`config.mk`:
```
export PLATFORM = ihp-sg13g2
export DESIGN_NAME = bcd_countdown
export DESIGN_NICKNAME = d
export VERILOG_FILES = /design/src/rtl/bcd_countdown.sv
export SDC_FILE = /design/constraint.sdc
export NUM_CORES = 1
export LEC_CHECK = 0
export ABC_AREA = 1
export BUFFER_PORTS_ARGS = -buffer_cell sg13g2_buf_2
export CAP_MARGIN = 10
export CORE_MARGIN = 24
export CORE_UTILIZATION = 48
export CTS_CLUSTER_DIAMETER = 60
export DETAILED_ROUTE_END_ITERATION = 8
export PLACE_DENSITY = 0.78
export SYNTH_ARGS = -nofsm -noshare
export SYNTH_HDL_FRONTEND = slang
export SYNTH_SLANG_ARGS = --single-unit
```
`constraint.sdc`:
```
create_clock -name clk -period 4.2 [get_ports clk]
set_clock_uncertainty 0.1 [all_clocks]
set_input_delay 0.84 -clock clk [delete_from_list [all_inputs] [get_ports clk]]
set_output_delay 0.84 -clock clk [all_outputs]
set_load 0.01 [all_outputs]
```
`src/rtl/bcd_countdown.sv`:
```
// +----------------------------------------------------------------------------+
// | bcd_countdown : N-digit packed-BCD countdown timer, load/start/pause/done  |
// | Rev 1.0                                                                    |
// +----------------------------------------------------------------------------+
`default_nettype none

module bcd_countdown #(
  parameter int DIGITS = 3,
  parameter int WRAP   = 0
) (
  input  logic                  clk,
  input  logic                  rst,
  input  logic                  load,
  input  logic [4*DIGITS-1:0]   load_value,
  input  logic                  start,
  input  logic                  pause,
  input  logic                  tick,
  output logic [4*DIGITS-1:0]   count_out,
  output logic                  running,
  output logic                  zero,
  output logic                  done,
  output logic                  invalid
);

  localparam bit c_WRAP = (WRAP != 0);

  typedef enum logic [1:0] {
    S_IDLE   = 2'd0,
    S_RUN    = 2'd1,
    S_PAUSED = 2'd2,
    S_DONE   = 2'd3
  } state_t;

  state_t                r_state;
  logic [4*DIGITS-1:0]   r_count;
  logic [4*DIGITS-1:0]   r_reload;
  logic                  r_done;
  logic                  r_invalid;

  logic [4*DIGITS-1:0]   w_load_clean;
  logic [DIGITS-1:0]     w_nib_bad;
  logic [4*DIGITS-1:0]   w_dec;
  logic [DIGITS-1:0]     w_borrow;
  logic                  w_count_zero;
  logic                  w_dec_zero;

  assign w_borrow[0] = 1'b1;

  // Per-digit clamp of the load value and ripple-borrow BCD decrement.
  for (genvar g = 0; g < DIGITS; g++) begin : g_digit
    logic [3:0] w_dig_in;
    logic [3:0] w_dig_cur;

    assign w_dig_in  = load_value[4*g +: 4];
    assign w_dig_cur = r_count[4*g +: 4];

    assign w_nib_bad[g]            = (w_dig_in > 4'd9);
    assign w_load_clean[4*g +: 4]  = w_nib_bad[g] ? 4'd9 : w_dig_in;

    assign w_dec[4*g +: 4] = !w_borrow[g]        ? w_dig_cur :
                             (w_dig_cur == 4'd0) ? 4'd9      :
                                                   w_dig_cur - 4'd1;

    if (g < DIGITS - 1) begin : g_chain
      assign w_borrow[g+1] = w_borrow[g] && (w_dig_cur == 4'd0);
    end
  end

  assign w_count_zero = (r_count == '0);
  assign w_dec_zero   = (w_dec == '0);

  always_ff @(posedge clk or posedge rst) begin
    if (rst) begin
      r_state   <= S_IDLE;
      r_count   <= '0;
      r_reload  <= '0;
      r_done    <= 1'b0;
      r_invalid <= 1'b0;
    end else begin
      r_done <= 1'b0;
      if (load) begin
        r_count  <= w_load_clean;
        r_reload <= w_load_clean;
        r_state  <= S_IDLE;
        if (|w_nib_bad) begin
          r_invalid <= 1'b1;
        end
      end else if (start && (r_state == S_IDLE || r_state == S_PAUSED)) begin
        r_state <= S_RUN;
      end else if (start && (r_state == S_DONE) && c_WRAP) begin
        r_count <= r_reload;
        r_state <= S_RUN;
      end else if (r_state == S_RUN) begin
        if (pause) begin
          r_state <= S_PAUSED;
        end else if (w_count_zero) begin
          // Zero while running: non-wrapping counter finishes without a tick.
          if (!c_WRAP) begin
            r_state <= S_DONE;
            r_done  <= 1'b1;
          end else if (tick) begin
            r_count <= r_reload;
            r_done  <= (r_reload == '0);
          end
        end else if (tick) begin
          r_count <= w_dec;
          if (w_dec_zero) begin
            r_done <= 1'b1;
            if (!c_WRAP) begin
              r_state <= S_DONE;
            end
          end
        end
      end
    end
  end

  assign count_out = r_count;
  assign running   = (r_state == S_RUN);
  assign zero      = w_count_zero;
  assign done      = r_done;
  assign invalid   = r_invalid;

endmodule

`default_nettype wire

```
==> run metrics, run 1 <==
worst setup path start count_out[0]$_DFFE_PP0P_; Peak VDD IR 0.00151 V; post-route minimum period 2540 ps; Die W 112 µm; cell with the most instances after synthesis nand2_1; Top FF cell, synth dfrbpq_1; library cells used by synthesis 22; # clock sinks 16; Clock Latency Late Sink 190 ps; Reg area 784 µm²; Seq/Total Area, Yosys 0.396; Leakage 102 nW; Top Ports 34; Net Count, Synth 180; #FFs+latches synth 16; Max Clk Rate 0.393 GHz; r2r setup slk 2160 ps; die height 112 µm; CP required 3260 ps; PnR worst setup slack 1660 ps; Total Power 0.386 mW; Final Core Density 0.603; RSZ-0062 raised after global routing no; GR Layer Usage Metal3 0.0763; first-pass GRT wire length 7020 µm; Worst EP arrival 1600 ps; Synth top area share 0.396; max-fanout violation count 0; DRT antenna net count 0; Tap Count 0; row cnt 16; top post-synthesis cells by area dfrbpq_1 (40%), nand2_1 (14%), nand3_1 (9.6%), inv_1 (6.9%), nor2_1 (6.2%); CORE AREA 3860 µm²; Resized Gates After CTS 0; reg2reg end count_out[10]$_DFFE_PP0P_; Post-Syn Area 1980 µm²; min-delay src invalid$_DFFE_PP0P_; commonest cells in the synthesized netlist nand2_1 (37), inv_1 (25), nand3_1 (21); Iter 0 DRT Violations 108; FILL cells 238; layout cell share with drive strength beyond 1 0.212; router iterations before antenna repair 4; Post-CTS Setup Inserts 0; area of the multi-input gates 1010 µm²; Tightest Pin Transition 242 ps; largest net degree at the start of global routing 9; Num CTS Buffers 5; initial core utilization 0.512; Layout area overhead 17.8%; startpoint types register; Post-Synthesis Cells 162; Setup crit end zero; # port buffers 33; Synth area leader dfrbpq_1; Crit Path Max Fanout 6; HP Class reg -> reg; vias in the first global route 1120; Metal4 Use GR 0; routed len/inst 22.5 µm; yosys warns 1; final worst path period share 0.606; Vias/cell 5.66; residual DRC count 0; Power Dens Cells 166 nW/µm²; Setup TNS Final 0 ps; Root Buffer buf_2; WHS 203 ps; Metal2 usage 0.140; crit path capture type output port; clk slew on worst S/H paths 50 ps; CTS Hold Bufs 0; MaxCap Viol Count 0; routed vias 1148; worst slack, placed 1890 ps; DPL Wire Length 3750 µm; Layout Nets 223; Worst R2R Path Depth 11; Die ar. 12600 µm²; initial antenna violation count 0; Post-Syn Area per Cell 12.2 µm²; crit path kind reg -> out; Final Max Slew Viols 0; Total GRT Usage 0.0521; H-tree levels 2; final hold violations 0; grt ovf 0; Total Routed Length 4570 µm; CTS tree built; RR Startpoint count_out[0]$_DFFE_PP0P_; GP Congestion 0.491; diodes inserted 0; status completed; final setup violating endpoints 0; gr busiest metal Metal2; Worst slew margin 0.903; clk buf depth 2
==> kinds of logic (layout without fill, tap and decap cells) <==
logic type / Yosys count / after routing / share of synthesized area
flip-flops: 16 / 16 / 0.396
buffers and inverters: 30 / 71 / 0.0945
AO/OA/AOI/OAI: 22 / 22 / 0.108
XOR/XNOR: 3 / 3 / 0.0220
AND/OR/NAND/NOR: 91 / 91 / 0.379
==> cell usage in the layout (no fill, tap or decap) <==
| master | n |
|---|---|
| nand2_2 | 2 |
| nor2b_1 | 2 |
| inv_1 | 25 |
| xnor2_1 | 2 |
| nor2_2 | 2 |
| nand4_1 | 3 |
| a22oi_1 | 3 |
| buf_1 | 8 |
| nand3_1 | 21 |
| nor3_1 | 3 |
| dfrbpq_1 | 16 |
| a221oi_1 | 1 |
| nor4_1 | 1 |
| o21ai_1 | 8 |
| a21oi_1 | 9 |
| nand2_1 | 37 |
| and2_1 | 2 |
| nor3_2 | 1 |
| xor2_1 | 1 |
| a21o_1 | 1 |
| buf_2 | 38 |
| nor2_1 | 17 |
==> how the worst min path moves through the flow <==
stage          cells after the start  slack, ps                endpoint
6_report                           1        200     invalid$_DFFE_PP0P_
3_3_place_gp                       1        170     invalid$_DFFE_PP0P_
4_1_cts                            1        200     invalid$_DFFE_PP0P_
5_1_grt                            1        230     invalid$_DFFE_PP0P_
3_5_place_dp                       1        190     invalid$_DFFE_PP0P_
2_1_floorplan                      2        190  r_state[1]$_DFFE_PP0P_
==> report_power, final <==
| group | switching [mW] | total (mW) | internal (mW) |
|---|---|---|---|
| Combinational | 0.0504 | 0.0874 | 0.0370 |
| Sequential | 0.0153 | 0.242 | 0.227 |
| Clock | 0.0330 | 0.0565 | 0.0235 |
==> flip-flops by register name (all words and copies together) (netlist names) <==
| signal | count |
|---|---|
| count_out | 12 |
| r_state | 2 |
| done | 1 |
| invalid | 1 |
==> worst max-delay path, cell delays in order (launching register included) <==
cell,delay [ps]
dfrbpq_1,240
nor2_2,130
nand4_1,240
nor3_2,190
nand3_1,170
nor2_2,100
nand3_1,190
inv_1,70
buf_2,90
==> stage by stage <==
step                instance area (µm²)  instances
floorplan                          1980        162
global placement                   2280        198
detailed placement                 2280        198
CTS                                2330        203
global route                       2330        203
finish                             2330        203
==> layout make-up <==
class                           instances  share of cell area
Clock buffer                            5              0.0195
Inverter                               25              0.0584
Timing Repair Buffer                   41               0.153
Sequential cell                        16               0.336
Multi-Input combinational cell        116               0.432
==> per-layer routing <==
metal	vias to the layer above	routed length, µm
Metal2	500	2640
Metal1	617	-
Metal5	-	0
Metal3	31	1830
Metal4	0	106
Note: power is estimated with default switching activity, not from simulation.
==> run 2: changes to the inputs <==
Settings changed: PLACE_DENSITY 0.78 to 0.81.
Clock period 4.2 ns to 2.3 ns, I/O delays scaled along.
==> run 2 against run 1 <==
Net effect: register-to-register slack worse by 1900 ps; critical path depth stayed put; clock-buffer cell count stayed put; core utilization is 1.7 points higher; final area is 2.8% higher; via count is 5.8% higher; clock power is 88% higher; worst hold slack worse by 15 ps; critical endpoint unchanged; highest routed layer unchanged.
==> run metrics, run 2 (synthesis gave the netlist of run 1 again) <==
vias in the first global route 1171 (was 1120); # clock sinks 16 (unchanged); Placed Instances 198 (unchanged); Layout area overhead 21.1% (was 17.8%); r2r setup slk 300 ps (was 2160 ps); clk slew on worst S/H paths 50 ps (about the same); WHS 188 ps (was 203 ps); initial antenna violation count 0 (unchanged); Reg area 784 µm² (unchanged); H-tree levels 2 (unchanged); max-fanout violation count 0 (unchanged); Total Routed Length 4680 µm (was 4570 µm); Tap Count 0 (unchanged); clock power share 0.149 (was 0.146); worst setup path start count_out[0]$_DFFE_PP0P_ (unchanged); RR Startpoint count_out[0]$_DFFE_PP0P_ (unchanged); Top Ports 34 (unchanged); Total GRT Usage 0.0545 (was 0.0521); Die ar. 12600 µm² (unchanged); initial core utilization 0.512 (unchanged); CTS tree built (unchanged); routed vias 1215 (was 1148); first-pass GRT wire length 7420 µm (was 7020 µm); area of the multi-input gates 1010 µm² (unchanged); Tightest Pin Transition 228 ps (was 242 ps); final setup violating endpoints 0 (unchanged); crit path kind reg -> out (unchanged); DPL Wire Length 3770 µm (was 3750 µm); Total Power 0.711 mW (was 0.386 mW); final worst path period share 0.925; commonest cells after routing, fill and taps aside buf_2 (38), nand2_1 (37), inv_1 (25) (unchanged); startpoint types register (unchanged); diodes inserted 0 (unchanged); grt ovf 0 (unchanged); final std cells w/o fill 212 (was 203); Peak VDD IR 0.00317 V (was 0.00151 V); Iter 0 DRT Violations 151 (was 108); status completed (unchanged); clk buf depth 2 (unchanged); Final Max Slew Viols 0 (unchanged); Num CTS Buffers 5 (unchanged); row cnt 16 (unchanged); HP Class reg -> reg (unchanged); Crit Path Max Fanout 6 (unchanged); Vias/cell 5.73 (was 5.66); Largest register FFs 12 (unchanged); CP required 1740 ps (was 3260 ps); FILL cells 219 (was 238); Worst EP arrival 1570 ps (was 1600 ps); layout cell share with drive strength beyond 1 0.203 (was 0.212); Power Dens Cells 297 nW/µm² (was 166 nW/µm²); Root Buffer buf_2 (unchanged); routed len/inst 22.1 µm (was 22.5 µm); Worst R2R Path Depth 12 (was 11); Logic pwr share 0.230 (was 0.226); Max Clk Rate 0.470 GHz; CORE AREA 3860 µm² (unchanged); MaxCap Viol Count 0 (unchanged); switching power total 0.182 mW (was 0.0986 mW); Setup crit end zero (unchanged); DRT antenna net count 0 (unchanged); Worst slew margin 0.909 (was 0.903); final hold violations 0 (unchanged); internal power 0.529 mW (was 0.288 mW); crit path capture type output port (unchanged); Leakage 102 nW (about the same); Clock Latency Late Sink 190 ps (about the same); # port buffers 33 (unchanged); largest net degree at the start of global routing 9 (unchanged); residual DRC count 0 (unchanged); reg2reg end count_out[1]$_DFFE_PP0P_ (was count_out[10]$_DFFE_PP0P_); most common cell after layout, fill and taps aside buf_2 (unchanged); Layout Nets 232 (was 223); Sw Ratio 0.256 (was 0.255); GP Congestion 0.506 (was 0.491); Seq pwr share 0.621 (was 0.627); post-route minimum period 2130 ps; die height 112 µm (unchanged); router iterations before antenna repair 4 (unchanged); Die W 112 µm (unchanged)
## run 2: changes by cell type in the layout (fill, tap and decap cells not counted)
cell | before | now
buf_1 | 8 | 17
## run 2: cell type report
cell class	count	share of cell area
Inverter	25	0.0568
Clock buffer	5	0.0189
Timing Repair Buffer	50	0.177
Sequential cell	16	0.327
Multi-Input combinational cell	116	0.420
## run 2: critical path: stages, from the launching register on
cell and delay (ps):
dfrbpq_1 240, nor2_2 120, nand4_1 240, nor3_2 200
nand3_1 180, nor2_2 100, nand3_1 170, inv_1 60
buf_2 90
## run 2: stage by stage
step           TNS [ps]  worst slack [ps]   util  cell area, µm²
6_report              0               172  0.620            2400
5_1_grt           -11.2             -11.2  0.620            2400
2_1_floorplan         0               564      -            1980
4_1_cts               0               109  0.603            2330
3_5_place_dp          0               324  0.592            2280
3_3_place_gp          0               433  0.592            2280
## run 2: routing by layer
metal,share of wire,track usage,wire length [µm],vias to the layer above
Metal1,-,-,-,634
Metal2,0.52,0.146,2440,517
Metal3,0.41,0.0789,1920,64
Metal4,0.066,0.00191,309,0
Metal5,0,0,0,-
## run 2: worst min-delay path by stage
stage | from | endpoint | depth (start not counted)
2_1_floorplan | r_state[1]$_DFFE_PP0P_ | r_state[1]$_DFFE_PP0P_ | 2
3_3_place_gp | invalid$_DFFE_PP0P_ | invalid$_DFFE_PP0P_ | 1
3_5_place_dp | invalid$_DFFE_PP0P_ | invalid$_DFFE_PP0P_ | 1
4_1_cts | invalid$_DFFE_PP0P_ | invalid$_DFFE_PP0P_ | 1
5_1_grt | invalid$_DFFE_PP0P_ | invalid$_DFFE_PP0P_ | 1
6_report | invalid$_DFFE_PP0P_ | invalid$_DFFE_PP0P_ | 1
## run 2: power by group through the flow
stage          Clock [mW]  Sequential, mW  Combinational, mW
2_1_floorplan           0           0.448             0.0920
3_3_place_gp            0           0.446              0.154
3_5_place_dp            0           0.448              0.157
4_1_cts             0.111           0.442              0.159
5_1_grt             0.126           0.446              0.184
6_report            0.106           0.442              0.163
## run 2: timing repair
| action | 4_1_cts | 5_1_grt |
|---|---|---|
| resized for setup | 0 | 0 |
| setup buffers | 0 | 9 |
| hold buffers | 0 | 0 |
| setup endpoints to repair | 0 | 1 |
==> run 3: changes to the inputs <==
Settings changed: ABC_AREA 1 to default, CORE_UTILIZATION 48 to 45, PLACE_DENSITY 0.81 to 0.78.
==> run 3 against run 2 <==
Net effect: flip-flop and latch count is the same; worst hold slack gained 2.1 ps; setup slack gained 440 ps; combinational power shrank 49%; clock power is essentially flat; sequential share of layout area grew 4.5 points; first-iteration DRC count shrank 29%; largest power group unchanged; register-to-register slack gained 690 ps; synthesized cell count shrank 31%; largest cell class unchanged; non-clock buffer count shrank 12.
==> run metrics, run 3 <==
router iterations before antenna repair 5 (was 4); Synth area leader dfrbpq_1 (unchanged); Tap Count 0 (unchanged); largest family of logic cells by synthesized area simple AND/OR/NAND/NOR gates (unchanged); cell with the most instances after synthesis dfrbpq_1 (was nand2_1); Largest register FFs 12 (unchanged); Peak VDD IR 0.00209 V (was 0.00317 V); Total Routed Length 4020 µm (was 4680 µm); Root Buffer buf_2 (unchanged); CP required 1740 ps (about the same); CP top delay family simple AND/OR/NAND/NOR gates (unchanged); MaxCap Viol Count 0 (unchanged); DPL Wire Length 3350 µm (was 3770 µm); die height 111 µm (was 112 µm); Max Clk Rate 0.591 GHz (was 0.470 GHz); final hold violations 0 (unchanged); PnR worst setup slack 609 ps (was 172 ps); Top Ports 34 (unchanged); Final Max Slew Viols 0 (unchanged); residual DRC count 0 (unchanged); final std cells w/o fill 151 (was 212); routed vias 961 (was 1215); Tightest Pin Transition 255 ps (was 228 ps); # clock sinks 16 (unchanged); Iter 0 DRT Violations 107 (was 151); top post-synthesis cells by area dfrbpq_1 (44%), o21ai_1 (5.6%), nor2_1 (4.9%), nand3_1 (4.1%), nor4_2 (3.7%) (was dfrbpq_1 (40%), nand2_1 (14%), nand3_1 (9.6%), inv_1 (6.9%), nor2_1 (6.2%)); HP Class reg -> reg (unchanged); Crit Path Max Fanout 7 (was 6); Total GRT Usage 0.0484 (was 0.0545); clk slew on worst S/H paths 50 ps (about the same); most common cell after layout, fill and taps aside buf_2 (unchanged); Top FF cell, synth dfrbpq_1 (unchanged); first-pass GRT wire length 6420 µm (was 7420 µm); Seq/Total Area, Yosys 0.441 (was 0.396); largest net degree at the start of global routing 9 (unchanged); library cells used by synthesis 29 (was 22); Layout area overhead 18.5% (was 21.1%); row cnt 15 (was 16); Post-Synthesis Cells 112 (was 162); # port buffers 33 (unchanged); Die W 111 µm (was 112 µm); CP peak stage delay 280 ps (was 240 ps); CORE AREA 3540 µm² (was 3860 µm²); RSZ-0062 raised after global routing no; status completed (unchanged); commonest cells after routing, fill and taps aside buf_2 (38), dfrbpq_1 (16), nor2_1 (12) (was buf_2 (38), nand2_1 (37), inv_1 (25)); Leakage 98.9 nW (was 102 nW); Worst EP arrival 1130 ps (was 1570 ps); crit path capture type output port (unchanged); Post-CTS Setup Inserts 0 (unchanged); post-synthesis compound-gate area fraction 0.128 (was 0.108); yosys warns 1 (unchanged); startpoint types register (unchanged); FILL cells 200 (was 219); routed len/inst 26.6 µm (was 22.1 µm); layout cell share with drive strength beyond 1 0.298 (was 0.203); Net Count, Synth 130 (was 180); CP Buf/Inv Count 2 (unchanged); initial antenna violation count 0 (unchanged); Vias/cell 6.36 (was 5.73); post-synthesis mux area share 0.0306 (was 0); grt ovf 0 (unchanged); DRT antenna net count 0 (unchanged); clk buf depth 2 (unchanged); #FFs+latches synth 16 (unchanged); Die ar. 12300 µm² (was 12600 µm²); vias in the first global route 986 (was 1171); H-tree levels 2 (unchanged); diodes inserted 0 (unchanged); Placed Instances 146 (was 198); Synth top area share 0.441 (was 0.396); max-fanout violation count 0 (unchanged); Post-Syn Area per Cell 15.9 µm² (was 12.2 µm²); final setup violating endpoints 0 (unchanged); Clock Latency Late Sink 190 ps (about the same); commonest cells in the synthesized netlist dfrbpq_1 (16), nor2_1 (12), o21ai_1 (11) (was nand2_1 (37), inv_1 (25), nand3_1 (21)); xor and xnor fraction of the mapped netlist area 0.0409 (was 0.0220); critical path, cell by cell nor4_2 > nand3_1 > inv_1 > buf_2 (was nor2_2 > nand4_1 > nor3_2 > nand3_1 > nor2_2 > nand3_1 > inv_1 > buf_2); post-synthesis simple-gate area fraction 0.308 (was 0.379); Layout Nets 171 (was 232); initial core utilization 0.502 (was 0.512); placed instance area 2060 µm² (was 2280 µm²); Design Area, Final 2100 µm² (was 2400 µm²); Worst slew margin 0.898 (was 0.909); final worst path period share 0.735 (was 0.925); crit path kind reg -> out (unchanged); Resized Gates After CTS 0 (unchanged); CTS Hold Bufs 0 (unchanged); Setup TNS Final 0 ps (unchanged); worst slack, placed 789 ps (was 324 ps); Power Dens Cells 284 nW/µm² (was 297 nW/µm²); GP Congestion 0.510 (was 0.506); post-route minimum period 1690 ps (was 2130 ps); Post-Syn Area 1780 µm² (was 1980 µm²); CTS tree built (unchanged); crit path max-delay cell type nand3_1 (was dfrbpq_1); Num CTS Buffers 5 (unchanged)
[run 3: cell count changes in the layout (fill, tap and decap cells not counted), moves of 3 or more]
cell,change
xor2_1,+3
a21oi_1,-3
mux2_1,+3
nand2_1,-29
o21ai_1,+3
nand3_1,-13
nor2_1,-5
inv_1,-20
buf_1,-12
nor2b_1,+4
nor4_1,+3
nand3b_1,+3
nor4_2,+3
[run 3: final timing paths]
check / start / endpoint / slack [ps] / depth (start not counted)
setup / recovery: count_out[2]$_DFFE_PP0P_ / zero / 610 / 4
hold / removal: invalid$_DFFE_PP0P_ / invalid$_DFFE_PP0P_ / 190 / 1
min in group asynchronous: rst / count_out[1]$_DFFE_PP0P_ / 460 / 2
hold reg to reg: invalid$_DFFE_PP0P_ / invalid$_DFFE_PP0P_ / 190 / 1
setup reg to reg: count_out[2]$_DFFE_PP0P_ / count_out[8]$_DFFE_PP0P_ / 990 / 5
max in group asynchronous: rst / r_state[1]$_DFFE_PP0P_ / 1370 / 3
[run 3: kinds of logic (layout without fill, tap and decap cells)]
family | after synthesis | count (layout)
flip-flops | 16 | 16
buffers and inverters | 10 | 49
multiplexers | 3 | 3
AO/OA/AOI/OAI | 23 | 23
AND/OR/NAND/NOR | 55 | 55
XOR/XNOR | 5 | 5
[run 3: power by group]
part / switching [mW] / internal [mW] / total (mW)
sequential: 0.0203 / 0.391 / 0.412
combinational: 0.0428 / 0.0406 / 0.0834
clock: 0.0604 / 0.0429 / 0.103
[run 3: metrics by stage]
| stage | power, mW | hold WS (ps) | util |
|---|---|---|---|
| floorplan | 0.458 | 189 | - |
| global placement | 0.496 | 173 | 0.582 |
| detailed placement | 0.501 | 180 | 0.582 |
| CTS | 0.601 | 195 | 0.595 |
| global route | 0.627 | 211 | 0.595 |
| finish | 0.599 | 190 | 0.595 |
[run 3: area by class of cell]
type,instances,area [µm²],area share
inverter,6,38.1,0.0181
clock buffer,5,45.4,0.0216
sequential,16,784,0.372
multi-input combinational,86,902,0.428
timing repair buffer,38,336,0.159
[run 3: routing by layer]
metal   vias to the layer above  track usage  routed length (µm)
Metal4                        2            0                  73
Metal1                      491            -                   -
Metal3                       22       0.0789                1860
Metal5                        -            0                   2
Metal2                      446        0.119                2090
